$ cat config.mk
export PLATFORM = asap7
export DESIGN_NAME = rr_lock_arbiter_flat
export DESIGN_NICKNAME = d
export VERILOG_FILES = /design/src/rtl/rr_lock_arbiter_if.sv /design/src/rtl/rr_lock_arbiter.sv /design/src/flat_wrapper.sv
export SDC_FILE = /design/constraint.sdc
export NUM_CORES = 1
export LEC_CHECK = 0
export BUFFER_PORTS_ARGS = -buffer_cell BUFx2_ASAP7_75t_R
export CORE_ASPECT_RATIO = 1.2
export CORE_UTILIZATION = 40
export CORNER = TC
export CTS_BUF_LIST = BUFx8_ASAP7_75t_R BUFx16f_ASAP7_75t_R
export CTS_CLUSTER_DIAMETER = 8
export DETAILED_ROUTE_END_ITERATION = 16
export SYNTH_ARGS = -nofsm -noshare
export SYNTH_HDL_FRONTEND = slang
export SYNTH_SLANG_ARGS = --single-unit
$ cat constraint.sdc
# times in ps, capacitances in fF
create_clock -name clk -period 290 [get_ports clk]
set_input_delay 14.5 -clock clk [delete_from_list [all_inputs] [get_ports clk]]
set_output_delay 14.5 -clock clk [all_outputs]
set_load 2 [all_outputs]
$ cat src/rtl/rr_lock_arbiter_if.sv
// rr_lock_arbiter_if: request/grant bundle shared by requesters and the arbiter.
// Revision: 1.0
`default_nettype none

interface rr_lock_arbiter_if #(
  parameter int N = 4
) ();
  localparam int IDW = $clog2(N);

  logic [N-1:0]   request;
  logic [N-1:0]   grant;
  logic           grant_valid;
  logic [IDW-1:0] grant_id;
  logic           preempt;

  modport master (
    output request,
    input  grant,
    input  grant_valid,
    input  grant_id,
    input  preempt
  );

  modport slave (
    input  request,
    output grant,
    output grant_valid,
    output grant_id,
    output preempt
  );
endinterface

`default_nettype wire

$ cat src/rtl/rr_lock_arbiter.sv
// rr_lock_arbiter: registered round-robin arbiter with burst locking and a hold quantum.
// Revision: 1.0
`default_nettype none

module rr_lock_arbiter #(
  parameter int N        = 4,
  parameter int MAX_HOLD = 8
) (
  input  logic                clk,
  input  logic                rst,
  rr_lock_arbiter_if.slave    bus
);
  localparam int          IDW        = $clog2(N);
  localparam logic [7:0]  HOLD_LIMIT = 8'(MAX_HOLD);

  typedef enum logic [0:0] {
    IDLE  = 1'b0,
    GRANT = 1'b1
  } state_t;

  state_t         state;
  logic [N-1:0]   grant_q;
  logic           valid_q;
  logic [IDW-1:0] owner_q;
  logic [IDW-1:0] ptr_q;
  logic [7:0]     hold_cnt;
  logic           preempt_q;

  logic [N-1:0]   cand;
  logic           win_found;
  logic [IDW-1:0] win_idx;
  logic [IDW-1:0] win_next;
  logic [IDW-1:0] scan_idx;
  int             scan;

  logic           own_req;
  logic           do_take;
  logic           do_release;
  logic           do_preempt;
  logic           do_inc;
  logic           do_restart;

  // While granted, the current owner is masked out so a search always yields a different owner.
  always_comb begin
    cand = (state == GRANT) ? (bus.request & ~grant_q) : bus.request;
  end

  always_comb begin
    win_found = 1'b0;
    win_idx   = '0;
    scan      = 0;
    scan_idx  = '0;
    for (int i = 0; i < N; i++) begin
      scan     = (int'(ptr_q) + i) % N;
      scan_idx = IDW'(scan);
      if (!win_found && cand[scan_idx]) begin
        win_found = 1'b1;
        win_idx   = scan_idx;
      end
    end
    win_next = (win_idx == IDW'(N - 1)) ? '0 : win_idx + 1'b1;
  end

  always_comb begin
    own_req    = bus.request[owner_q];
    do_take    = 1'b0;
    do_release = 1'b0;
    do_preempt = 1'b0;
    do_inc     = 1'b0;
    do_restart = 1'b0;
    case (state)
      IDLE: begin
        do_take = win_found;
      end
      GRANT: begin
        if (!own_req) begin
          do_take    = win_found;
          do_release = !win_found;
        end else if (hold_cnt < HOLD_LIMIT) begin
          do_inc = 1'b1;
        end else if (win_found) begin
          do_take    = 1'b1;
          do_preempt = 1'b1;
        end else begin
          do_restart = 1'b1;
        end
      end
      default: begin
        do_release = 1'b1;
      end
    endcase
  end

  always_ff @(posedge clk) begin
    if (rst) begin
      state     <= IDLE;
      grant_q   <= '0;
      valid_q   <= 1'b0;
      owner_q   <= '0;
      ptr_q     <= '0;
      hold_cnt  <= '0;
      preempt_q <= 1'b0;
    end else begin
      preempt_q <= do_preempt;
      if (do_take) begin
        state    <= GRANT;
        grant_q  <= N'(1) << win_idx;
        valid_q  <= 1'b1;
        owner_q  <= win_idx;
        ptr_q    <= win_next;
        hold_cnt <= 8'd1;
      end else if (do_release) begin
        state    <= IDLE;
        grant_q  <= '0;
        valid_q  <= 1'b0;
        owner_q  <= '0;
        hold_cnt <= '0;
      end else if (do_inc) begin
        hold_cnt <= hold_cnt + 8'd1;
      end else if (do_restart) begin
        hold_cnt <= 8'd1;
      end
    end
  end

  assign bus.grant       = grant_q;
  assign bus.grant_valid = valid_q;
  assign bus.grant_id    = owner_q;
  assign bus.preempt     = preempt_q;

endmodule

`default_nettype wire

$ cat src/flat_wrapper.sv
// flat-port wrapper written by rule: the top's interface ports become plain ports
module rr_lock_arbiter_flat 
#(
  parameter int N        = 4,
  parameter int MAX_HOLD = 8
)
  (clk, rst, bus_request, bus_grant, bus_grant_valid, bus_grant_id, bus_preempt);
  rr_lock_arbiter_if #(.N(N)) bus_i ();
  input  logic clk;
  input  logic rst;
  input wire logic [$bits(bus_i.request)-1:0] bus_request;
  output wire logic [$bits(bus_i.grant)-1:0] bus_grant;
  output wire logic [$bits(bus_i.grant_valid)-1:0] bus_grant_valid;
  output wire logic [$bits(bus_i.grant_id)-1:0] bus_grant_id;
  output wire logic [$bits(bus_i.preempt)-1:0] bus_preempt;
  assign bus_i.request = bus_request;
  assign bus_grant = bus_i.grant;
  assign bus_grant_valid = bus_i.grant_valid;
  assign bus_grant_id = bus_i.grant_id;
  assign bus_preempt = bus_i.preempt;
  rr_lock_arbiter #(.N(N), .MAX_HOLD(MAX_HOLD)) u_core (.clk(clk), .rst(rst), .bus(bus_i));
endmodule
* After elaboration in Yosys (flattened, before gate mapping)
Cells that the tools add are included.
** Word-level totals
- Flip-flop bits (word level) :: 18
** Cells by class
- $add $sub $neg :: 5
- Order comparisons :: 6
- Eq/ne operators :: 1
- Shift operators :: 1
- Mux-type cells :: 43
- Bitwise operators :: 4
- Reductions and logical operators :: 12
** Operator list (number)
- 1-bit 2-to-1 mux :: 25
- 8-bit 2-to-1 mux :: 2
- 2-bit by 3-bit less-than comparator with 1-bit output, second input constant :: 5
- 2-bit 2-to-1 mux :: 7
- 4-bit 2-to-1 mux :: 3
- 1-bit binary-select mux with 2-bit select :: 5
- 8-bit by 1-bit adder with 8-bit output, second input constant :: 1
- 8-bit by 4-bit less-than comparator with 1-bit output, second input constant :: 1
- 3-bit OR reduction :: 2
- 2-bit by 1-bit adder with 2-bit output, second input constant :: 2
- 2-bit adder, second input constant :: 2
- 4-bit bitwise AND :: 1
- 1-bit logical NOT :: 4
- 4-bit inverter :: 1
- 2-bit nonzero test :: 2
- 4-bit nonzero test :: 1
- 1-bit by 2-bit << shifter with 4-bit output, first input constant :: 1
- 1-bit logical AND :: 3
- 2-bit == test, second input constant :: 1
- 1-bit inverter :: 2
- 1-bit case mux with 2 select lines :: 1

* Depth between registers and ports, before layout
Gate-level depths: netlist (run 1).
- Depth after elaboration :: 23
- Gate-level depth with buffers :: 7
- Gate-level depth less buffers :: 6

* Least setup slack after synthesis (run 1)
No wires, ideal clock.
- Kind :: reg-to-reg
- Start point :: register u_core.state
- End point :: register u_core.hold_cnt[1]
- Setup time :: 21.2 ps
- Arrival :: 255.3 ps
- Data required time :: 268.8 ps
- Slack :: 13.5 ps
- Stages on the path, launching flop included :: 8
- Path buffers :: 2
- Clock period less this slack :: 276.5 ps
- Cell sequence :: DFFHQNx1 -> BUFx6f -> OA21x2 -> OR4x2 -> OA21x2 -> OR3x1 -> BUFx3 -> AOI21x1
** Between the ends
- Word-level cells in the longest chain between the ends :: 18
- Elaborated cells on any way between the ends :: 35
- Classes of those cells :: mux: 25; bitwise: 1; reduce/logical: 9
** Ends and longest elaborated chain
- start: declaration :: RTL line rr_lock_arbiter.sv:21 : state_t state;
- start signal: assignment :: RTL line rr_lock_arbiter.sv:96 : state <= IDLE;
- start signal: assignment :: RTL line rr_lock_arbiter.sv:106 : state <= GRANT;
- start signal: assignment :: RTL line rr_lock_arbiter.sv:113 : state <= IDLE;
- 4-bit 2-to-1 mux :: RTL line rr_lock_arbiter.sv:45 : cand = (state == GRANT) ? (bus.request & ~grant_q) : bus.request;
- 1-bit binary-select mux with 2-bit select :: RTL line rr_lock_arbiter.sv:56 : if (!win_found && cand[scan_idx]) begin
- 1-bit 2-to-1 mux (not written as such) :: RTL line rr_lock_arbiter.sv:56
- 1-bit 2-to-1 mux :: RTL line rr_lock_arbiter.sv:56
- 1-bit logical NOT :: RTL line rr_lock_arbiter.sv:56
- 1-bit logical AND :: RTL line rr_lock_arbiter.sv:56
- 1-bit 2-to-1 mux :: RTL line rr_lock_arbiter.sv:56
- 1-bit logical NOT :: RTL line rr_lock_arbiter.sv:56
- [2 not listed]
- 1-bit logical NOT :: RTL line rr_lock_arbiter.sv:56
- 1-bit logical AND :: RTL line rr_lock_arbiter.sv:56
- 1-bit 2-to-1 mux :: RTL line rr_lock_arbiter.sv:56
- 1-bit 2-to-1 mux :: RTL line rr_lock_arbiter.sv:81 : end else if (win_found) begin
- 1-bit 2-to-1 mux (on tied branches)
- 1-bit 2-to-1 mux :: RTL line rr_lock_arbiter.sv:76 : if (!own_req) begin
- 1-bit case mux with 2 select lines / 1-bit 2-to-1 mux (equally long branches) :: RTL line rr_lock_arbiter.sv:71 : case (state)
- 3-bit OR reduction (no source line) / 2-bit nonzero test (equally long branches)
- end signal: assignment :: RTL line rr_lock_arbiter.sv:119 : hold_cnt <= hold_cnt + 8'd1;
- end: declaration :: RTL line rr_lock_arbiter.sv:26 : logic [7:0] hold_cnt;
Several ways; a longest one is shown, not always the timed one. The select of a mux whose other input is x is not followed.
A chain may end at the register's enable or synchronous reset.

* Final worst setup path (run 1)
- Start point :: register u_core.owner_q[0] (netlist: u_core.bus.grant_id[0])
- End point :: register u_core.hold_cnt[2]
** Between the ends
- Word-level cells in the longest chain between the ends :: 5
- Elaborated cells on any way between the ends :: 13
- Classes of those cells :: mux: 11; reduce/logical: 2
** Ends and longest elaborated chain
- start: declaration :: RTL line rr_lock_arbiter.sv:24 : logic [IDW-1:0] owner_q;
- start signal: assignment :: RTL line rr_lock_arbiter.sv:109 : owner_q <= win_idx;
- 1-bit binary-select mux with 2-bit select (*) :: RTL line rr_lock_arbiter.sv:65 : own_req = bus.request[owner_q];
- 1-bit 2-to-1 mux (not written as such) (*) :: RTL line rr_lock_arbiter.sv:65
- 1-bit 2-to-1 mux :: RTL line rr_lock_arbiter.sv:76
- 1-bit case mux with 2 select lines / 1-bit 2-to-1 mux (equally long branches) :: RTL line rr_lock_arbiter.sv:71
- 3-bit OR reduction (no source line) (tied with other cells)
Mark *: on every way between the ends. The rest lies on a longest branch, timed or not. The select of a mux whose other input is x is not followed.

==> flow_metrics.tcl, run 1 <==
set metrics [dict create \
    run_status "completed" \
    m4_usage_pct 1.68 \
    cts_inserted_buffers 3 \
    grt_overflow_total 0 \
    drv_slew 0 \
    die_w_um 7.08 \
    num_rows 22 \
    drt-initial-drc-count 18 \
    p_leak_nw 12.6 \
    crit_path_cell_trace "NAND2x1 -> OA211x2 -> OR3x1 -> BUFx3 -> OR5x1 -> AOI21x1" \
    cp_top_family "simple AND/OR/NAND/NOR gates" \
    end_kind "register" \
    fin_cells 169 \
    layout_min_cycle_time_ps 272 \
    fin_crit_sh_pct 93.9 \
    worstSetupPathType "register to register" \
    synth_area_um2 12.4 \
    cts_tree "done" \
    arrival_ps 304 \
    cp_slowest_cell "DFFHQNx1" \
    nets 133 \
    dpl_worst_slack_ps 13.2 \
    grt_busiest_layer "M3" \
    die_area_um2 57.4 \
    yosysTopAreaCell "DFFHQNx1" \
    hp-class "primary input to register" \
    setup_slack_ps 17.6 \
    path_clk_slew_ps 12 \
    clk_latency_ps 43 \
    yosysTopAreaCellShare_pct 32.9 \
    port-buffer-count 13 \
    rsz0062_at_grt "false" \
    totalWireLength_um 229 \
    setup_violations 0 \
    grt_pass1_wl_um 401 \
    syn-num-nets 109 \
    hold_viol 0 \
    ctsHtreeMaxLevel 1 \
    via_count 939 \
    final.setup.tns_ps 0 \
    grt_util_m3_pct 11.0 \
    synth_common_cells "INVx1 (19), DFFHQNx1 (14), OA21x2 (8)" \
    ys_seq_area_share_pct 32.9 \
    cts_resized 0 \
    io_pins 14 \
    fmax_mhz 3670 \
    grt.total_usage_pct 5.38 \
    synth_warnings 1 \
    routedWlPerCell_um 1.36 \
    worst_clock_skew_ps 1.38 \
    slew_headroom_pct 77.3 \
    cap_violations 0 \
    fillers 174 \
    vias_per_cell 5.56 \
    cts_max_path_buffers 2 \
    place_congestion 0.473 \
    cpPeakStageDelay_ps 72 \
    syn_inst 103 \
    syn_to_final_growth_pct 26.3 \
    grt_max_degree 10 \
    postCtsSetupRepairBufs 0 \
    start_kind "register" \
    synth_area_per_cell_um2 0.120 \
    yosysUniqueCellTypes 23 \
    yosys_most_used_dff "DFFHQNx1" \
    critPathMaxFanout 6 \
    drive_above_1_share_pct 39.2 \
    cp.buffers_inverters 1 \
    diodes 0 \
    irDropWorstVdd_mv 6.29 \
    holdBufCountCts 1 \
    power.total_mw 0.240 \
    drt_pass1_iterations 2 \
    fp.coreArea_um2 29.8 \
    die_height_um 8.10 \
    dp_hpwl_um 196 \
    clock-sinks 14 \
    initial_core_util_pct 41.6 \
    drc 0 \
    synthArstFlopShare_pct 0 \
    dp.cells 165 \
    grt_pass1_vias 955 \
    ys_ff_latch 14 \
    required_ps 321 \
    yosysMostFrequentCell "INVx1" \
    powerDensity_nw_per_um2 15300 \
    cts-root-buf "BUFx8" \
    tightest_slew_ps 72.5 \
    netlist_top_cells_area "DFFHQNx1 (33%), OAI22x1 (7.1%), INVx1 (6.7%)" \
    grt_util_m2_pct 10.8 \
    antenna_left 0 \
]
[final timing paths]
kind	startpoint	to	slack [ps]	cells past startpoint
max	u_core.bus.grant_id[0]	u_core.hold_cnt[2]	18	6
min	rst	u_core.state	4	3
min reg2reg	u_core.bus.grant[3]	u_core.bus.grant[3]	57	1
max reg2reg	u_core.bus.grant_id[0]	u_core.hold_cnt[2]	18	6
[metrics by stage]
stage          cell area, µm²  hold WS, ps  util, %
2_1_floorplan            12.4         11.9        -
3_3_place_gp             15.1         34.6     50.5
3_5_place_dp             15.1         34.7     50.5
4_1_cts                  15.7         4.22     52.5
5_1_grt                  15.7         5.86     52.5
6_report                 15.7         4.27     52.5
[placed cells by master, fill, tap and decap left out, types with 6 or more instances in the layout]
master | synthesis | final
BUFx2 | 0 | 14
BUFx3 | 2 | 7
DFFHQNx1 | 14 | 14
INVx1 | 19 | 19
OA211x2 | 7 | 7
OA21x2 | 8 | 8
OAI22x1 | 6 | 6
OR3x1 | 7 | 7
[logic make-up (layout without fill, tap and decap cells)]
kind of cell / count (synthesis) / after routing / synth area share (%)
AOI/OAI and AO/OA: 37 / 37 / 35.0
and+or+nand+nor: 29 / 29 / 22.3
DFF: 14 / 14 / 32.9
buffers and inverters: 23 / 45 / 9.75
[routing by layer]
layer  vias up  wire length (µm)
M1         403                 -
M2         485                88
M3          35               116
M4          16                10
M5           0                14
M6           0                 0
M7           -                 0
[cell type report]
cell class / count / area (µm²) / area share, %
clock buffer: 3 / 0.525 / 3.35
inverter: 20 / 0.889 / 5.67
multi-input combinational: 66 / 7.12 / 45.4
sequential: 14 / 4.08 / 26.0
tap: 44 / 1.28 / 8.19
timing repair buffer: 22 / 1.78 / 11.3
[sequential cells by signal, summed over array words and instances, names as in the netlist]
signal,cells
u_core.bus.grant_id,2
u_core.hold_cnt,4
u_core.ptr_q,2
u_core.bus.grant,4
u_core.bus.preempt,1
u_core.state,1
[power breakdown]
part	total, mW	switching, mW	internal (mW)
Clock	0.0531	0.0180	0.0351
Combinational	0.0992	0.0515	0.0478
Sequential	0.0880	0.0129	0.0751
[worst reg2reg max path, stage by stage, from the launching register on]
cell      delay [ps]
DFFHQNx1          72
NAND2x1           14
OA211x2           39
OR3x1             41
BUFx3             29
OR5x1             52
AOI21x1           14
No activity file was read; power rests on OpenSTA's default activity.
==> inputs of run 2 (changes only) <==
PLACE_DENSITY_LB_ADDON = 0.2   (was not set)
clock period = 300 ps   (was 290 ps; I/O delays follow)
==> flow_metrics.tcl, run 2 (synthesized netlist as in run 1, its figures left out) <==
set metrics [dict create \
    vias_per_cell 5.99 \
    diodes 0 \
    fillers 159 \
    slew_headroom_pct 76.5 \
    drv_slew 0 \
    cp.buffers_inverters 1 \
    holdBufCountCts 1 \
    grt.total_usage_pct 5.31 \
    clk_latency_ps 44 \
    start_kind "register" \
    crit_path_cell_trace "NAND2x1 -> OA211x2 -> OR3x1 -> BUFx3 -> OR3x1 -> AO21x1 -> AOI21x1" \
    port-buffer-count 13 \
    final.setup.tns_ps 0 \
    drive_above_1_share_pct 38.2 \
    fp.coreArea_um2 29.8 \
    powerDensity_nw_per_um2 15600 \
    fmax_mhz 3670 \
    design_area_um2 15.6 \
    cts_max_path_buffers 2 \
    dp.cells 162 \
    grt_max_degree 10 \
    cpMostUsedCell "OR3x1" \
    grt_util_m2_pct 10.4 \
    fin_cells 167 \
    seqCellArea_um2 4.08 \
    nets 130 \
    grt_pass1_vias 940 \
    grt_util_m3_pct 11.0 \
    die_area_um2 57.4 \
    final_cell_mix "INVx1 (19), BUFx2 (14), DFFHQNx1 (14)" \
    critPathMaxFanout 6 \
    grt_busiest_layer "M3" \
    hp-class "primary input to register" \
    run_status "completed" \
    reg2reg_depth 7 \
    worstSetupPathType "register to register" \
    m4_usage_pct 1.90 \
    path_depth 7 \
    totalWireLength_um 227 \
    rsz0062_at_grt "false" \
    hold_viol 0 \
    layout_min_cycle_time_ps 273 \
    initial_core_util_pct 41.6 \
    ctsHtreeMaxLevel 1 \
    worst_clock_skew_ps 1.34 \
    utilization_pct 52.2 \
    dp_hpwl_um 185 \
    setup_slack_ps 27.4 \
    cts_resized 0 \
    cp_slowest_cell "DFFHQNx1" \
    required_ps 332 \
    tightest_slew_ps 75.1 \
    irDropWorstVdd_mv 6.32 \
    arrival_ps 304 \
    io_pins 14 \
    cts-root-buf "BUFx8" \
    min_path_cells 3 \
    p_leak_nw 12.5 \
    syn_to_final_growth_pct 25.6 \
    antenna_left 0 \
    drc 0 \
    die_height_um 8.10 \
    die_w_um 7.08 \
    fin_crit_sh_pct 90.9 \
    via_count 1001 \
    num_rows 22 \
    placed_area_um2 14.8 \
    drt-initial-drc-count 13 \
    postCtsSetupRepairBufs 0 \
    grt_pass1_wl_um 388 \
    setup_violations 0 \
    multi_input_area_um2 7.12 \
    final_common_cell "INVx1" \
    place_congestion 0.483 \
    end_kind "register" \
    grt_overflow_total 0 \
    routedWlPerCell_um 1.36 \
    cp_top_family "simple AND/OR/NAND/NOR gates" \
    cts_inserted_buffers 3 \
    cpPeakStageDelay_ps 73 \
    cap_violations 0 \
    path_clk_slew_ps 13 \
    drt_pass1_iterations 2 \
    cts_tree "done" \
    dpl_worst_slack_ps 22.8 \
    clock-sinks 14 \
]
[run 2: worst reg2reg max path, stage by stage (launching register included)]
cell,delay (ps)
DFFHQNx1,73
NAND2x1,14
OA211x2,39
OR3x1,41
BUFx3,29
OR3x1,31
AO21x1,23
AOI21x1,11
[run 2: per-stage QoR]
stage / power [mW] / hold slack (ps)
after floorplan: 0.160 / 12.4
after global placement: 0.180 / 34.9
after detailed placement: 0.180 / 34.6
after CTS: 0.245 / 2.78
after global routing: 0.251 / 4.11
final: 0.243 / 2.53
[run 2: worst paths after layout]
kind | from | end | slack [ps]
worst max-delay path | u_core.bus.grant_id[0] | u_core.hold_cnt[1] | 27
worst min-delay path | rst | u_core.state | 3
worst max register to register | u_core.bus.grant_id[0] | u_core.hold_cnt[1] | 27
worst min register to register | u_core.bus.grant[3] | u_core.bus.grant[3] | 57
[run 2: area by class of cell]
type                    count  share of cell area [%]
well taps                  44                    8.23
inverters                  20                    5.71
flip-flops and latches     14                    26.2
multi-input cells          66                    45.7
repair buffers             19                    9.73
clock buffers               4                    4.49
[run 2: power by group]
part,total (mW),internal [mW],switching [mW]
Sequential,0.0865,0.0726,0.0139
Combinational,0.0921,0.0440,0.0481
Clock,0.0647,0.0450,0.0197
Total,0.243,0.162,0.0817
[run 2: per-layer routing]
metal / wire [µm] / vias to the layer above
M1: - / 398
M2: 79 / 542
M3: 123 / 45
M4: 12 / 16
M5: 11 / 0
M6: 0 / 0
M7: 0 / -
==> inputs of run 3 (changes only) <==
PLACE_DENSITY = 0.7   (was not set)
PLACE_DENSITY_LB_ADDON = not set   (was 0.2)
==> flow_metrics.tcl, run 3 (synthesized netlist as in run 1, its figures left out) <==
set metrics [dict create \
    run_status "completed" \
    final_cell_mix "INVx1 (19), BUFx2 (14), DFFHQNx1 (14)" \
    cp_slowest_cell "DFFHQNx1" \
    die_height_um 8.10 \
    grt_pass1_vias 967 \
    io_pins 14 \
    drt_pass1_iterations 2 \
    fin_cells 167 \
    initial_core_util_pct 41.6 \
    dpl_worst_slack_ps 19.6 \
    p_leak_nw 12.4 \
    grt_overflow_total 0 \
    fp.coreArea_um2 29.8 \
    critPathMaxFanout 8 \
    fmax_mhz 3540 \
    rsz0062_at_grt "false" \
    cts-root-buf "BUFx8" \
    cts_tree "done" \
    clock-sinks 14 \
    tightest_slew_ps 71.7 \
    placed_area_um2 14.9 \
    drt-initial-drc-count 8 \
    drive_above_1_share_pct 38.2 \
    dp.cells 163 \
    grt_max_degree 10 \
    seqCellArea_um2 4.08 \
    end_kind "register" \
    totalWireLength_um 232 \
    routedWlPerCell_um 1.39 \
    wl_m3_um 121 \
    path_clk_slew_ps 12 \
    irDropWorstVdd_mv 6.08 \
    required_ps 337 \
    top_layer_used "M5" \
    postCtsSetupRepairBufs 0 \
    drv_slew 0 \
    design_area_um2 15.5 \
    slew_headroom_pct 77.6 \
    diodes 0 \
    final_common_cell "INVx1" \
    powerDensity_nw_per_um2 15000 \
    final.setup.tns_ps 0 \
    antenna_left 0 \
    grt_pass1_wl_um 388 \
    cap_violations 0 \
    hold_viol 0 \
    syn_to_final_growth_pct 24.9 \
    worst_clock_skew_ps 1.06 \
    fin_crit_sh_pct 94.3 \
    cts_max_path_buffers 2 \
    cts_inserted_buffers 3 \
    start_kind "register" \
    cpPeakStageDelay_ps 75 \
    holdBufCountCts 1 \
    ctsHtreeMaxLevel 1 \
    vias_per_cell 5.93 \
    setup_slack_ps 17.2 \
    setup_violations 0 \
    die_area_um2 57.4 \
    dp_hpwl_um 193 \
    m4_length_um 11 \
    drt-m2-wl_um 85 \
    hp-class "primary input to register" \
    arrival_ps 320 \
    place_congestion 0.484 \
    utilization_pct 52.0 \
    worstSetupPathType "register to register" \
    die_w_um 7.08 \
    num_rows 22 \
    port-buffer-count 13 \
    crit_path_cell_trace "OA21x2 -> OR4x2 -> BUFx3 -> AND2x2 -> OAI21x1 -> OR2x2 -> OAI22x1" \
    clk_latency_ps 43 \
    grt.total_usage_pct 5.23 \
    fillers 167 \
    cts_resized 0 \
    drc 0 \
    reg2reg_slack_ps 17 \
    nets 131 \
    layout_min_cycle_time_ps 283 \
    via_count 991 \
    multi_input_area_um2 7.12 \
]
[run 3: changes by cell type in the layout (fill, tap and decap cells not counted)]
cell,change
BUFx3,+1
BUFx8,-1
[run 3: path summary, 6_finish.rpt]
check                            from  cells after the start                   to
setup / recovery         u_core.state                      7  u_core.bus.grant[2]
hold / removal                    rst                      3         u_core.state
setup reg to reg         u_core.state                      7  u_core.bus.grant[2]
hold reg to reg   u_core.bus.grant[3]                      1  u_core.bus.grant[3]
[run 3: area by class of cell]
class | count | area share, %
multi-input combinational | 66 | 45.9
tap | 44 | 8.28
clock buffer | 3 | 3.39
sequential | 14 | 26.3
inverter | 20 | 5.74
timing repair buffer | 20 | 10.3
[run 3: metal layers]
layer  GRT usage (%)  vias to the layer above
M7                 0                        -
M2              9.70                      536
M3              11.3                       41
M6                 0                        0
M1                 -                      399
M5              2.38                        0
M4              1.90                       15
[run 3: critical path, delay by kind of cell, from the launching register on]
kind                   cells  cell delay [ps]
and+or+nand+nor            3              111
DFF                        1               75
AOI/OAI and AO/OA          3               64
buffers and inverters      1               25
[run 3: power by group]
part / internal (mW) / total [mW] / switching, mW
clock network: 0.0339 / 0.0520 / 0.0181
logic: 0.0454 / 0.0950 / 0.0495
registers: 0.0726 / 0.0854 / 0.0128
total: 0.152 / 0.232 / 0.0804
[run 3: stage by stage]
stage	power, mW	hold slack [ps]
6_report	0.232	4.32
5_1_grt	0.240	5.21
4_1_cts	0.233	4.49
3_5_place_dp	0.182	35.0
3_3_place_gp	0.181	35.6
2_1_floorplan	0.160	12.4
